### src/rtl/iob_pfsm_initiator.sv
// Single-outstanding IOb native-interface initiator: takes one command at a time,
// runs the IOb request/read-data handshake and reports completion or timeout.
module iob_pfsm_initiator #(
    parameter int ADDR_W    = 4,
    parameter int DATA_W    = 32,
    parameter int TIMEOUT_W = 8,
    parameter int TIMEOUT   = 200
) (
    input  logic                clk_i,
    input  logic                rstn_i,
    input  logic                cmd_valid_i,
    output logic                cmd_ready_o,
    input  logic [ADDR_W-1:0]   cmd_addr_i,
    input  logic [DATA_W-1:0]   cmd_wdata_i,
    input  logic [DATA_W/8-1:0] cmd_wstrb_i,
    output logic                rsp_valid_o,
    output logic [DATA_W-1:0]   rsp_rdata_o,
    output logic                rsp_err_o,
    output logic                busy_o,
    output logic                iob_avalid_o,
    output logic [ADDR_W-1:0]   iob_addr_o,
    output logic [DATA_W-1:0]   iob_wdata_o,
    output logic [DATA_W/8-1:0] iob_wstrb_o,
    input  logic                iob_rvalid_i,
    input  logic [DATA_W-1:0]   iob_rdata_i,
    input  logic                iob_ready_i
);

    // Handshakes: a command transfers on an edge where cmd_valid_i & cmd_ready_o;
    // an IOb request transfers on an edge where iob_avalid_o & iob_ready_i;
    // read data transfers on an edge where iob_rvalid_i is high in WAIT_RD.

    localparam int STRB_W = DATA_W / 8;
    localparam logic [TIMEOUT_W-1:0] TMO_LAST = TIMEOUT_W'(TIMEOUT - 1);

    typedef enum logic [1:0] {
        IDLE    = 2'd0,
        REQ     = 2'd1,
        WAIT_RD = 2'd2,
        RSP     = 2'd3
    } state_t;

    state_t               state_q;
    state_t               state_d;
    logic [TIMEOUT_W-1:0] cnt_q;
    logic                 accept;
    logic                 wr_done;
    logic                 rd_done;
    logic                 tmo;

    always_comb begin
        state_d = state_q;
        accept  = 1'b0;
        wr_done = 1'b0;
        rd_done = 1'b0;
        tmo     = 1'b0;
        case (state_q)
            IDLE: begin
                if (cmd_valid_i) begin
                    accept  = 1'b1;
                    state_d = REQ;
                end
            end
            REQ: begin
                // A handshake on the same edge as the counter expiring completes normally.
                if (iob_ready_i) begin
                    if (|iob_wstrb_o) begin
                        wr_done = 1'b1;
                        state_d = RSP;
                    end else begin
                        state_d = WAIT_RD;
                    end
                end else if (cnt_q == TMO_LAST) begin
                    tmo     = 1'b1;
                    state_d = RSP;
                end
            end
            WAIT_RD: begin
                if (iob_rvalid_i) begin
                    rd_done = 1'b1;
                    state_d = RSP;
                end else if (cnt_q == TMO_LAST) begin
                    tmo     = 1'b1;
                    state_d = RSP;
                end
            end
            RSP:     state_d = IDLE;
            default: state_d = IDLE;
        endcase
    end

    always_ff @(posedge clk_i) begin
        if (!rstn_i) begin
            state_q     <= IDLE;
            cnt_q       <= '0;
            iob_addr_o  <= '0;
            iob_wdata_o <= '0;
            iob_wstrb_o <= '0;
            rsp_rdata_o <= '0;
            rsp_err_o   <= 1'b0;
        end else begin
            state_q <= state_d;
            if (accept) begin
                iob_addr_o  <= cmd_addr_i;
                iob_wdata_o <= cmd_wdata_i;
                iob_wstrb_o <= cmd_wstrb_i;
            end
            if (state_d != state_q) begin
                cnt_q <= '0;
            end else if (state_q == REQ || state_q == WAIT_RD) begin
                cnt_q <= cnt_q + TIMEOUT_W'(1);
            end
            // Response fields only change on entry to RSP, so they hold between responses.
            if (wr_done) begin
                rsp_rdata_o <= '0;
                rsp_err_o   <= 1'b0;
            end
            if (rd_done) begin
                rsp_rdata_o <= iob_rdata_i;
                rsp_err_o   <= 1'b0;
            end
            if (tmo) begin
                rsp_rdata_o <= '0;
                rsp_err_o   <= 1'b1;
            end
        end
    end

    // cmd_ready_o is held low while reset is asserted so every output reads 0 in reset.
    assign cmd_ready_o  = rstn_i && (state_q == IDLE);
    assign busy_o       = (state_q != IDLE);
    assign iob_avalid_o = (state_q == REQ);
    assign rsp_valid_o  = (state_q == RSP);

    logic unused_strb_w;
    assign unused_strb_w = (STRB_W == 0);

endmodule
### config.mk
export PLATFORM = asap7
export DESIGN_NAME = iob_pfsm_initiator
export DESIGN_NICKNAME = d
export VERILOG_FILES = /design/src/rtl/iob_pfsm_initiator.sv
export SDC_FILE = /design/constraint.sdc
export NUM_CORES = 1
export LEC_CHECK = 0
export BUFFER_PORTS_ARGS = -buffer_cell BUFx2_ASAP7_75t_R
export CAP_MARGIN = 25
export CORE_MARGIN = 1.2
export CORE_UTILIZATION = 40
export CORNER = TC
export CTS_CLUSTER_DIAMETER = 15
export CTS_CLUSTER_SIZE = 14
export DETAILED_ROUTE_END_ITERATION = 10
export GPL_ROUTABILITY_DRIVEN = 0
export GPL_TIMING_DRIVEN = 0
export PLACE_DENSITY_LB_ADDON = 0.08
export REMOVE_ABC_BUFFERS = 1
export SLEW_MARGIN = 15
export SYNTH_ARGS = -nofsm -noshare
export SYNTH_HDL_FRONTEND = slang
export SYNTH_SLANG_ARGS = --single-unit
### constraint.sdc
# times in ps, capacitances in fF
create_clock -name clk_i -period 719 [get_ports clk_i]
set_input_delay 71.9 -clock clk_i [delete_from_list [all_inputs] [get_ports clk_i]]
set_output_delay 71.9 -clock clk_i [all_outputs]
set_load 1 [all_outputs]
==> results of run 1 <==
[critical path: stages (launching register included)]
cell and delay [ps]:
DFFHQNx1 94, INVx1 33, OR4x1 120, AND3x1 46
OA211x2 31
[path summary, 6_finish.rpt]
path,start,endpoint,cells past startpoint
min reg2reg,rsp_err_o,rsp_err_o,3
max,state_q[1],rsp_rdata_o[29],4
max reg2reg,state_q[1],rsp_rdata_o[29],4
min,cmd_wdata_i[10],iob_wdata_o[10],2
[cell usage after synthesis, drive strengths merged]
cell | instances | share of area [%]
AND2 | 34 | 5.6
AND3 | 34 | 5.6
AND4 | 2 | 0.41
AO21 | 3 | 0.52
AOI21 | 2 | 0.44
BUF | 32 | 4.9
DFFHQN | 83 | 45
INV | 80 | 6.6
NAND2 | 48 | 8.0
NAND3 | 1 | 0.30
NOR2 | 2 | 0.33
OA21 | 3 | 0.57
OA211 | 78 | 17
OAI21 | 3 | 0.66
OAI22 | 1 | 0.27
OR2 | 3 | 0.49
OR3 | 5 | 0.82
OR4 | 3 | 0.57
OR5 | 2 | 0.44
XNOR2 | 1 | 0.30
XOR2 | 3 | 0.90
[power by group]
part	total [mW]	switching (mW)	internal [mW]
logic	0.0578	0.0258	0.0319
clock network	0.0974	0.0477	0.0497
registers	0.155	0.00685	0.148
[routing by layer]
layer  vias up  part of all wire, %  global-route usage, %
M1        1655                    -                      -
M3         262                   41                   12.1
M4         118                   11                   3.93
M5           2                  9.9                   5.61
M2        1996                   38                   15.9
M7           -                    0                      0
M6           0                    0                      0
[flip-flops by register name, indices dropped and copies added (netlist names)]
signal,cells
cnt_q,8
iob_addr_o,4
iob_wdata_o,32
iob_wstrb_o,4
rsp_err_o,1
rsp_rdata_o,32
state_q,2
[placed cells by master, fill, tap and decap left out, types with 5 or more instances in the layout]
cell      instances
NAND2x1          47
BUFx2           154
DFFHQNx1         83
OR3x1             5
BUFx4             9
AND3x1           34
INVx1            80
AND2x2           34
OA211x2          78
[cells by family (layout without fill, tap and decap cells)]
family	Yosys count	in the layout	synth area share (%)
AND/OR/NAND/NOR	134	134	22.5
XOR/XNOR	4	4	1.20
flip-flops	83	83	45.3
AO/OA/AOI/OAI	90	90	19.5
buffers and inverters	112	252	11.5
[stage by stage]
stage / worst slack (ps) / total power [mW] / util [%] / hold WS, ps
floorplan: 383 / 0.195 / - / 69.5
global placement: 349 / 0.218 / 49.3 / 68.1
detailed placement: 382 / 0.219 / 50.0 / 69.1
CTS: 380 / 0.313 / 51.5 / 33.0
global route: 365 / 0.320 / 51.5 / 30.3
finish: 378 / 0.310 / 51.5 / 35.4
[final cells by class]
cell class                      count  area [um2]
Clock buffer                       14        1.87
Clock inverter                      2       0.146
Fill cell                         746        63.2
Inverter                           80        3.50
Multi-Input combinational cell    228        23.1
Sequential cell                    83        24.2
Tap cell                           84        2.45
Timing Repair Buffer              156        12.0
==> key figures, run 1 <==
Synth
  • Netlist cell types: 26
  • Yosys warning count: 1
  • Seq/Total Area, Yosys: 45.3%
  • #FFs+latches synth: 83
  • Netlist Area Pre-Place: 53.4 um2
  • Cell count after synthesis: 423
  • Synthesized area per cell: 0.126 um2

Drt
  • Via count: 4033
  • Post-Route WL: 1.19 mm
  • Iteration-0 DRC Markers: 73
  • DRC: 0
  • Vias/cell: 6.23
  • Detailed Routing Iterations Pass 1: 4
  • DR WL/cell: 1.84 um
  • WL M2: 448 um
  • Routed Antenna Nets: 0
  • WL M3: 489 um
  • M4 routed WL: 131 um

CTS
  • CTS Buf Count: 9
  • Hold Buf Count CTS: 0
  • CTS tree: built
  • Clk buf depth: 2
  • Clock Latency Late Sink: 64 ps
  • Post-CTS Setup Bufs: 0
  • Clock H-tree levels: 3
  • Clk slew on worst S/H paths: 26 ps
  • Root Driver: BUFx4
  • Post-CTS Resized: 0
  • Clk sinks: 83

Worst setup path
  • Critical Path End Type: flip-flop
  • Worst EP arrival: 399 ps
  • Worst setup SP type: flip-flop
  • Crit path required time: 778 ps
  • Worst-path fanout max: 33
  • Setup CP Type: reg -> reg
  • Flop2flop setup slack: 378 ps

Finish
  • Final nets: 635
  • Area grow syn2layout: 25.9%
  • Non-filler cells, final: 647
  • Antenna cell count: 0
  • Design area: 67.2 um2
  • Share of layout cells above drive strength 1: 52.8%

Global route
  • Total track usage: 7.50%
  • First-pass GRT wire length: 1.86 mm
  • Global route overflow: 0
  • Vias in the first global route: 3945
  • Largest net degree at the start of global routing: 78

Floorplanning
  • Initial Util: 40.9%
  • Die span in x: 14.0 um
  • Std-Cell Rows: 42
  • Die Y: 14.0 um
  • Ports: 154
  • Core Footprint: 130 um2
  • Die footprint: 195 um2

Placed design
  • HPWL Detailed: 839 um
  • Placed Instances: 631
  • Area after DPL: 65.2 um2
  • Port Buffer Count: 153

Flow run
  • Maxcap violations: 0

Power
  • Pleak: 63.9 nW
  • VDD IR max: 1530 uV
  • P per Cell Area: 4620 nW/um2

STA
  • Worst-Margin Slew: 245 ps
  • Setup violators final: 0
  • Hold Fails Final Rpt: 0
  • Minimum clock period: 341 ps
  • Worst Skew: 3.62 ps
  • Post-Route Setup TNS: 0 ps
  • Tcrit/Tclk final: 47.4%
  • Max-slew violation count: 0
  • Relative slew slack: 23.4%
  • Fmax: 2930 MHz
  • RSZ-0062 raised after global routing: false

Worst hold path
  • HP Class: in -> reg

Status
  • Status: complete, no violations
Note: power is estimated with default switching activity, not from simulation.
==> run 2, diff against run 1 <==
- clock period: 719 -> 350 ps (I/O delays scaled with it)
==> key figures, run 2 (synthesis gave the netlist of run 1 again) <==
Global route
  • First-pass GRT wire length: 1.91 mm (+2.4%)
  • Largest net degree at the start of global routing: 78 (unchanged)
  • Vias in the first global route: 4190 (+6.2%)
  • Global route overflow: 0 (unchanged)
  • Total track usage: 7.62% (+0.12 points)

Finish
  • Regs by FF count: iob_wdata_o (32), rsp_rdata_o (32), cnt_q (8)
  • Non-filler cells, final: 687 (+6.2%)
  • Multi-input logic area: 23.1 um2 (about the same)
  • Share of layout cells above drive strength 1: 56.1% (+3.3 points)
  • Antenna cell count: 0 (unchanged)
  • Commonest non-fill, non-tap cell in the layout: BUFx2
  • Fillers: 722 (-3.2%)
  • Most frequent cells in the layout: BUFx2, DFFHQNx1, INVx1
  • Final Util: 53.8% (+2.2 points)
  • Area grow syn2layout: 31.4%
  • Register area: 24.2 um2 (unchanged)
  • Final nets: 675 (+6.3%)

Worst setup path
  • FF-to-FF Start: state_q[0]
  • Worst-path fanout max: 32 (-3.0%)
  • Slowest-stage cell, CP: DFFHQNx1
  • R2r endpoint: rsp_rdata_o[29]
  • Worst setup SP type: flip-flop
  • R2R depth: 4 (unchanged)
  • CP Buf/Inv Count: 0 (-1)
  • Crit path required time: 409 ps (-369 ps)
  • Worst-path cell chain: NAND2x1 > NOR2x1 > AND2x2 > OA211x2
  • Worst EP arrival: 383 ps (-17 ps)
  • Critical path's top delay family: simple AND/OR/NAND/NOR gates
  • Crit path largest cell delay: 94 ps (-26 ps)
  • Flop2flop setup slack: 26 ps (-352 ps)
  • Setup CP Type: reg -> reg
  • Critical Path End Type: flip-flop

STA
  • Worst-Margin Slew: 242 ps (-3.06 ps)
  • Setup violators final: 0 (unchanged)
  • Relative slew slack: 24.3% (+0.96 points)
  • Worst Skew: 3.71 ps (+0.0944 ps)
  • Tcrit/Tclk final: 92.6% (+45 points)
  • Hold Fails Final Rpt: 0 (unchanged)
  • Post-Route Setup TNS: 0 ps (unchanged)
  • RSZ-0062 raised after global routing: false
  • Minimum clock period: 324 ps (-16.7 ps)
  • Max-slew violation count: 0 (unchanged)
  • Fmax: 3090 MHz (+5.1%)

Flow run
  • Maxcap violations: 0 (unchanged)

Floorplanning
  • Die footprint: 195 um2 (unchanged)
  • Die span in x: 14.0 um (unchanged)
  • Ports: 154 (unchanged)
  • Core Footprint: 130 um2 (unchanged)
  • Die Y: 14.0 um (unchanged)
  • Initial Util: 40.9% (unchanged)
  • Std-Cell Rows: 42 (unchanged)

Power
  • P per Cell Area: 9190 nW/um2 (+99%)
  • VDD IR max: 3230 uV (+110%)
  • Pleak: 66.7 nW (+4.3%)

Drt
  • Via count: 4214 (+4.5%)
  • Detailed Routing Iterations Pass 1: 3 (-1)
  • Iteration-0 DRC Markers: 68 (-6.8%)
  • Routed Antenna Nets: 0 (unchanged)
  • WL M2: 457 um (+2.0%)
  • Post-Route WL: 1.20 mm (+1.3%)
  • DRC: 0 (unchanged)
  • Vias/cell: 6.13 (-1.6%)
  • DR WL/cell: 1.75 um (-4.6%)
  • Top sig layer: M5
  • M4 routed WL: 125 um (-4.6%)
  • WL M3: 512 um (+4.7%)

CTS
  • Clk buf depth: 2 (unchanged)
  • Clock H-tree levels: 3 (unchanged)
  • Clk sinks: 83 (unchanged)
  • Clock Latency Late Sink: 64 ps (about the same)
  • CTS tree: built
  • Root Driver: BUFx4
  • Clk slew on worst S/H paths: 25 ps (about the same)
  • CTS Buf Count: 9 (unchanged)
  • Post-CTS Setup Bufs: 0 (unchanged)

Placed design
  • Port Buffer Count: 153 (unchanged)
  • HPWL Detailed: 839 um (unchanged)
  • Placed Instances: 631 (unchanged)

Worst hold path
  • HP Class: in -> reg
  • Hold_sp: cmd_valid_i
  • Hold path cells: 4 (+2)
  • Worst Hold End: state_q[0]

Status
  • Status: complete, no violations
-- run 2: changes by cell type in the layout (fill, tap and decap cells not counted), sizes merged --
| cell | previous run | this run |
|---|---|---|
| BUF | 170 | 210 |
-- run 2: layout make-up --
| type | count | share of cell area, % |
|---|---|---|
| inverters | 80 | 4.99 |
| clock inverters | 2 | 0.208 |
| flip-flops and latches | 83 | 34.5 |
| well taps | 84 | 3.49 |
| multi-input cells | 228 | 32.9 |
| repair buffers | 196 | 21.3 |
| clock buffers | 14 | 2.66 |
-- run 2: timing repair --
action / in CTS / in global routing
gates resized for setup: 0 / 1
hold buffers: 40 / 0
endpoints found under the setup margin: 0 / 25
endpoints found under the hold margin: 40 / 0
-- run 2: metrics by stage --
step                setup WS, ps  hold slack (ps)  total power [mW]  cell area (um2)
floorplan                   14.4             42.0             0.401             50.8
global placement           -19.6             68.1             0.447             64.4
detailed placement          13.0             69.1             0.451             65.2
CTS                         10.8             10.8             0.651             70.1
global route                15.5             9.93             0.666             70.1
finish                      25.9             14.3             0.645             70.1
-- run 2: worst max-delay path by stage --
stage	endpoint	cells past startpoint	slack [ps]	start
after detailed placement	rsp_rdata_o[12]	4	13	state_q[1]
after global placement	iob_wdata_o[23]	3	-20	state_q[1]
final	rsp_rdata_o[29]	4	26	state_q[0]
after CTS	rsp_rdata_o[31]	4	11	state_q[1]
after floorplan	iob_addr_o[0]	3	14	state_q[1]
after global routing	rsp_rdata_o[29]	4	15	state_q[0]
-- run 2: worst min-delay path: stages --
cell	delay [ps]
BUFx2	17
OAI21x1	16
OAI22x1	9
AND2x2	19
-- run 2: report_power, final --
part	internal (mW)	total [mW]	switching [mW]
Sequential	0.305	0.319	0.0141
Combinational	0.0713	0.127	0.0551
Clock	0.102	0.199	0.0973
Total	0.478	0.645	0.167
-- run 2: metal layers --
layer	up-vias	global-route usage [%]
M7	-	0
M3	253	13.0
M2	2117	16.2
M1	1735	-
M5	0	4.91
M4	109	3.78
M6	0	0
==> run 3, diff against run 2 <==
==> constraint.sdc (replaced) <==
# times in ps, capacitances in fF
create_clock -name clk_i -period 350 [get_ports clk_i]
set_input_delay 17.5 -clock clk_i [delete_from_list [all_inputs] [get_ports clk_i]]
set_output_delay 17.5 -clock clk_i [all_outputs]
set_load 1 [all_outputs]
==> key figures, run 3 (synthesis gave the netlist of run 1 again) <==
CTS
  • Clk buf depth: 2 (unchanged)
  • CTS Buf Count: 9 (unchanged)
  • Clk sinks: 83 (unchanged)
  • Clock H-tree levels: 3 (unchanged)
  • Root Driver: BUFx4
  • Post-CTS Setup Bufs: 0 (unchanged)
  • Clk slew on worst S/H paths: 25 ps (about the same)
  • Clock Latency Late Sink: 64 ps (about the same)
  • CTS tree: built

Floorplanning
  • Ports: 154 (unchanged)
  • Initial Util: 40.9% (unchanged)
  • Die footprint: 195 um2 (unchanged)
  • Die span in x: 14.0 um (unchanged)
  • Die Y: 14.0 um (unchanged)
  • Core Footprint: 130 um2 (unchanged)
  • Std-Cell Rows: 42 (unchanged)

STA
  • Final WS setup: 26.8 ps (+0.898 ps)
  • RSZ-0062 raised after global routing: false
  • Worst Skew: 3.79 ps (+0.0785 ps)
  • Worst-Margin Slew: 238 ps (-4.42 ps)
  • Max-slew violation count: 0 (unchanged)
  • Tcrit/Tclk final: 92.3% (-0.26 points)
  • Setup violators final: 0 (unchanged)
  • Minimum clock period: 323 ps (-0.898 ps)
  • Fmax: 3090 MHz (+0.28%)
  • Hold WS: 12.7 ps (-1.61 ps)
  • Relative slew slack: 25.7% (+1.4 points)
  • Hold Fails Final Rpt: 0 (unchanged)

Power
  • VDD IR max: 3310 uV (+2.6%)
  • Total power: 0.658 mW (+2.1%)
  • P per Cell Area: 8720 nW/um2 (-5.2%)
  • Pleak: 71.7 nW (+7.6%)

Drt
  • Routed Antenna Nets: 0 (unchanged)
  • DR WL/cell: 1.66 um (-5.1%)
  • Iteration-0 DRC Markers: 66 (-2.9%)
  • DRC: 0 (unchanged)
  • Vias/cell: 6.01 (-2.0%)
  • Detailed Routing Iterations Pass 1: 4 (+1)
  • Post-Route WL: 1.26 mm (+5.1%)
  • Via count: 4573 (+8.5%)

Global route
  • Vias in the first global route: 4579 (+9.3%)
  • Global route overflow: 0 (unchanged)
  • First-pass GRT wire length: 2.02 mm (+5.9%)
  • Largest net degree at the start of global routing: 78 (unchanged)
  • Total track usage: 8.00% (+0.38 points)

Finish
  • Design area: 75.5 um2 (+7.7%)
  • Area grow syn2layout: 41.5%
  • Register area: 24.2 um2 (unchanged)
  • Regs by FF count: iob_wdata_o (32), rsp_rdata_o (32), cnt_q (8)
  • Commonest non-fill, non-tap cell in the layout: BUFx2
  • Multi-input logic area: 23.1 um2 (unchanged)
  • Final nets: 749 (+11%)
  • Share of layout cells above drive strength 1: 60.9% (+4.8 points)
  • Antenna cell count: 0 (unchanged)
  • Fillers: 706 (-2.2%)
  • Most frequent cells in the layout: BUFx2, DFFHQNx1, INVx1

Worst setup path
  • Crit path largest cell delay: 71 ps (-22 ps)
  • Worst setup SP type: flip-flop
  • Slowest-stage cell, CP: DFFHQNx1
  • Worst EP arrival: 381 ps (-2 ps)
  • Crit path from: cnt_q[0]
  • Critical path's top delay family: compound AO/OA/AOI/OAI gates
  • Worst-path cell chain: OR3x1 > OR5x1 > AO21x2 > OA211x2
  • FF-to-FF Start: cnt_q[0]
  • Setup CP Type: reg -> reg
  • Worst-path fanout max: 33 (+3.1%)
  • CP Buf/Inv Count: 0 (unchanged)
  • Critical Path End Type: flip-flop
  • Crit path required time: 408 ps (about the same)

Flow run
  • Maxcap violations: 0 (unchanged)

Worst hold path
  • HP Class: in -> reg
  • Hold_sp: iob_rvalid_i

Placed design
  • Port Buffer Count: 153 (unchanged)
  • Area after DPL: 65.2 um2 (unchanged)
  • HPWL Detailed: 839 um (unchanged)
  • DP Worst Slack: 13.0 ps (unchanged)

Status
  • Status: complete, no violations
==> run 3: worst paths after layout <==
path | endpoint | slack (ps) | cells past startpoint
min | state_q[0] | 13 | 5
max reg2reg | rsp_rdata_o[2] | 27 | 4
min reg2reg | rsp_err_o | 69 | 3
max | rsp_rdata_o[2] | 27 | 4
==> run 3: power breakdown <==
group          internal, mW  leakage, nW  total [mW]  switching (mW)
Combinational        0.0818         50.7       0.141          0.0590
Clock                 0.102         2.59       0.199          0.0965
Sequential            0.305         18.5       0.319          0.0141
Total                 0.489         71.7       0.658           0.170
==> run 3: tightest hold or removal path: cells and delay by family <==
family                 cells  cell delay (ps)
AO/OA/AOI/OAI              3               39
buffers and inverters      1               17
AND/OR/NAND/NOR            1               19
==> run 3: area by class of cell <==
class	count	area share, %
sequential	83	32.0
timing repair buffer	270	26.9
inverter	80	4.63
clock inverter	2	0.193
multi-input combinational	228	30.5
tap	84	3.24
clock buffer	14	2.47
==> run 3: repair_timing <==
item / CTS / global route
endpoints found under the setup margin: 0 / 24
hold buffers: 112 / 2
endpoints found under the hold margin: 72 / 2
resized for setup: 0 / 1
==> run 3: routing by layer <==
metal  global-route usage, %  up-vias  wire length [um]
M7                         0        -                 0
M6                         0        0                 0
M5                      4.59        2               104
M4                      3.58      107               116
M3                      14.9      256               563
M2                      16.3     2325               480
M1                         -     1883                 -
==> run 3: per-stage QoR <==
step           cells  util (%)  setup TNS (ps)
2_1_floorplan    391         -               0
3_3_place_gp     628      49.3            -638
3_5_place_dp     631      50.0               0
4_1_cts          759      57.8               0
5_1_grt          761      57.9               0
6_report         761      57.9               0
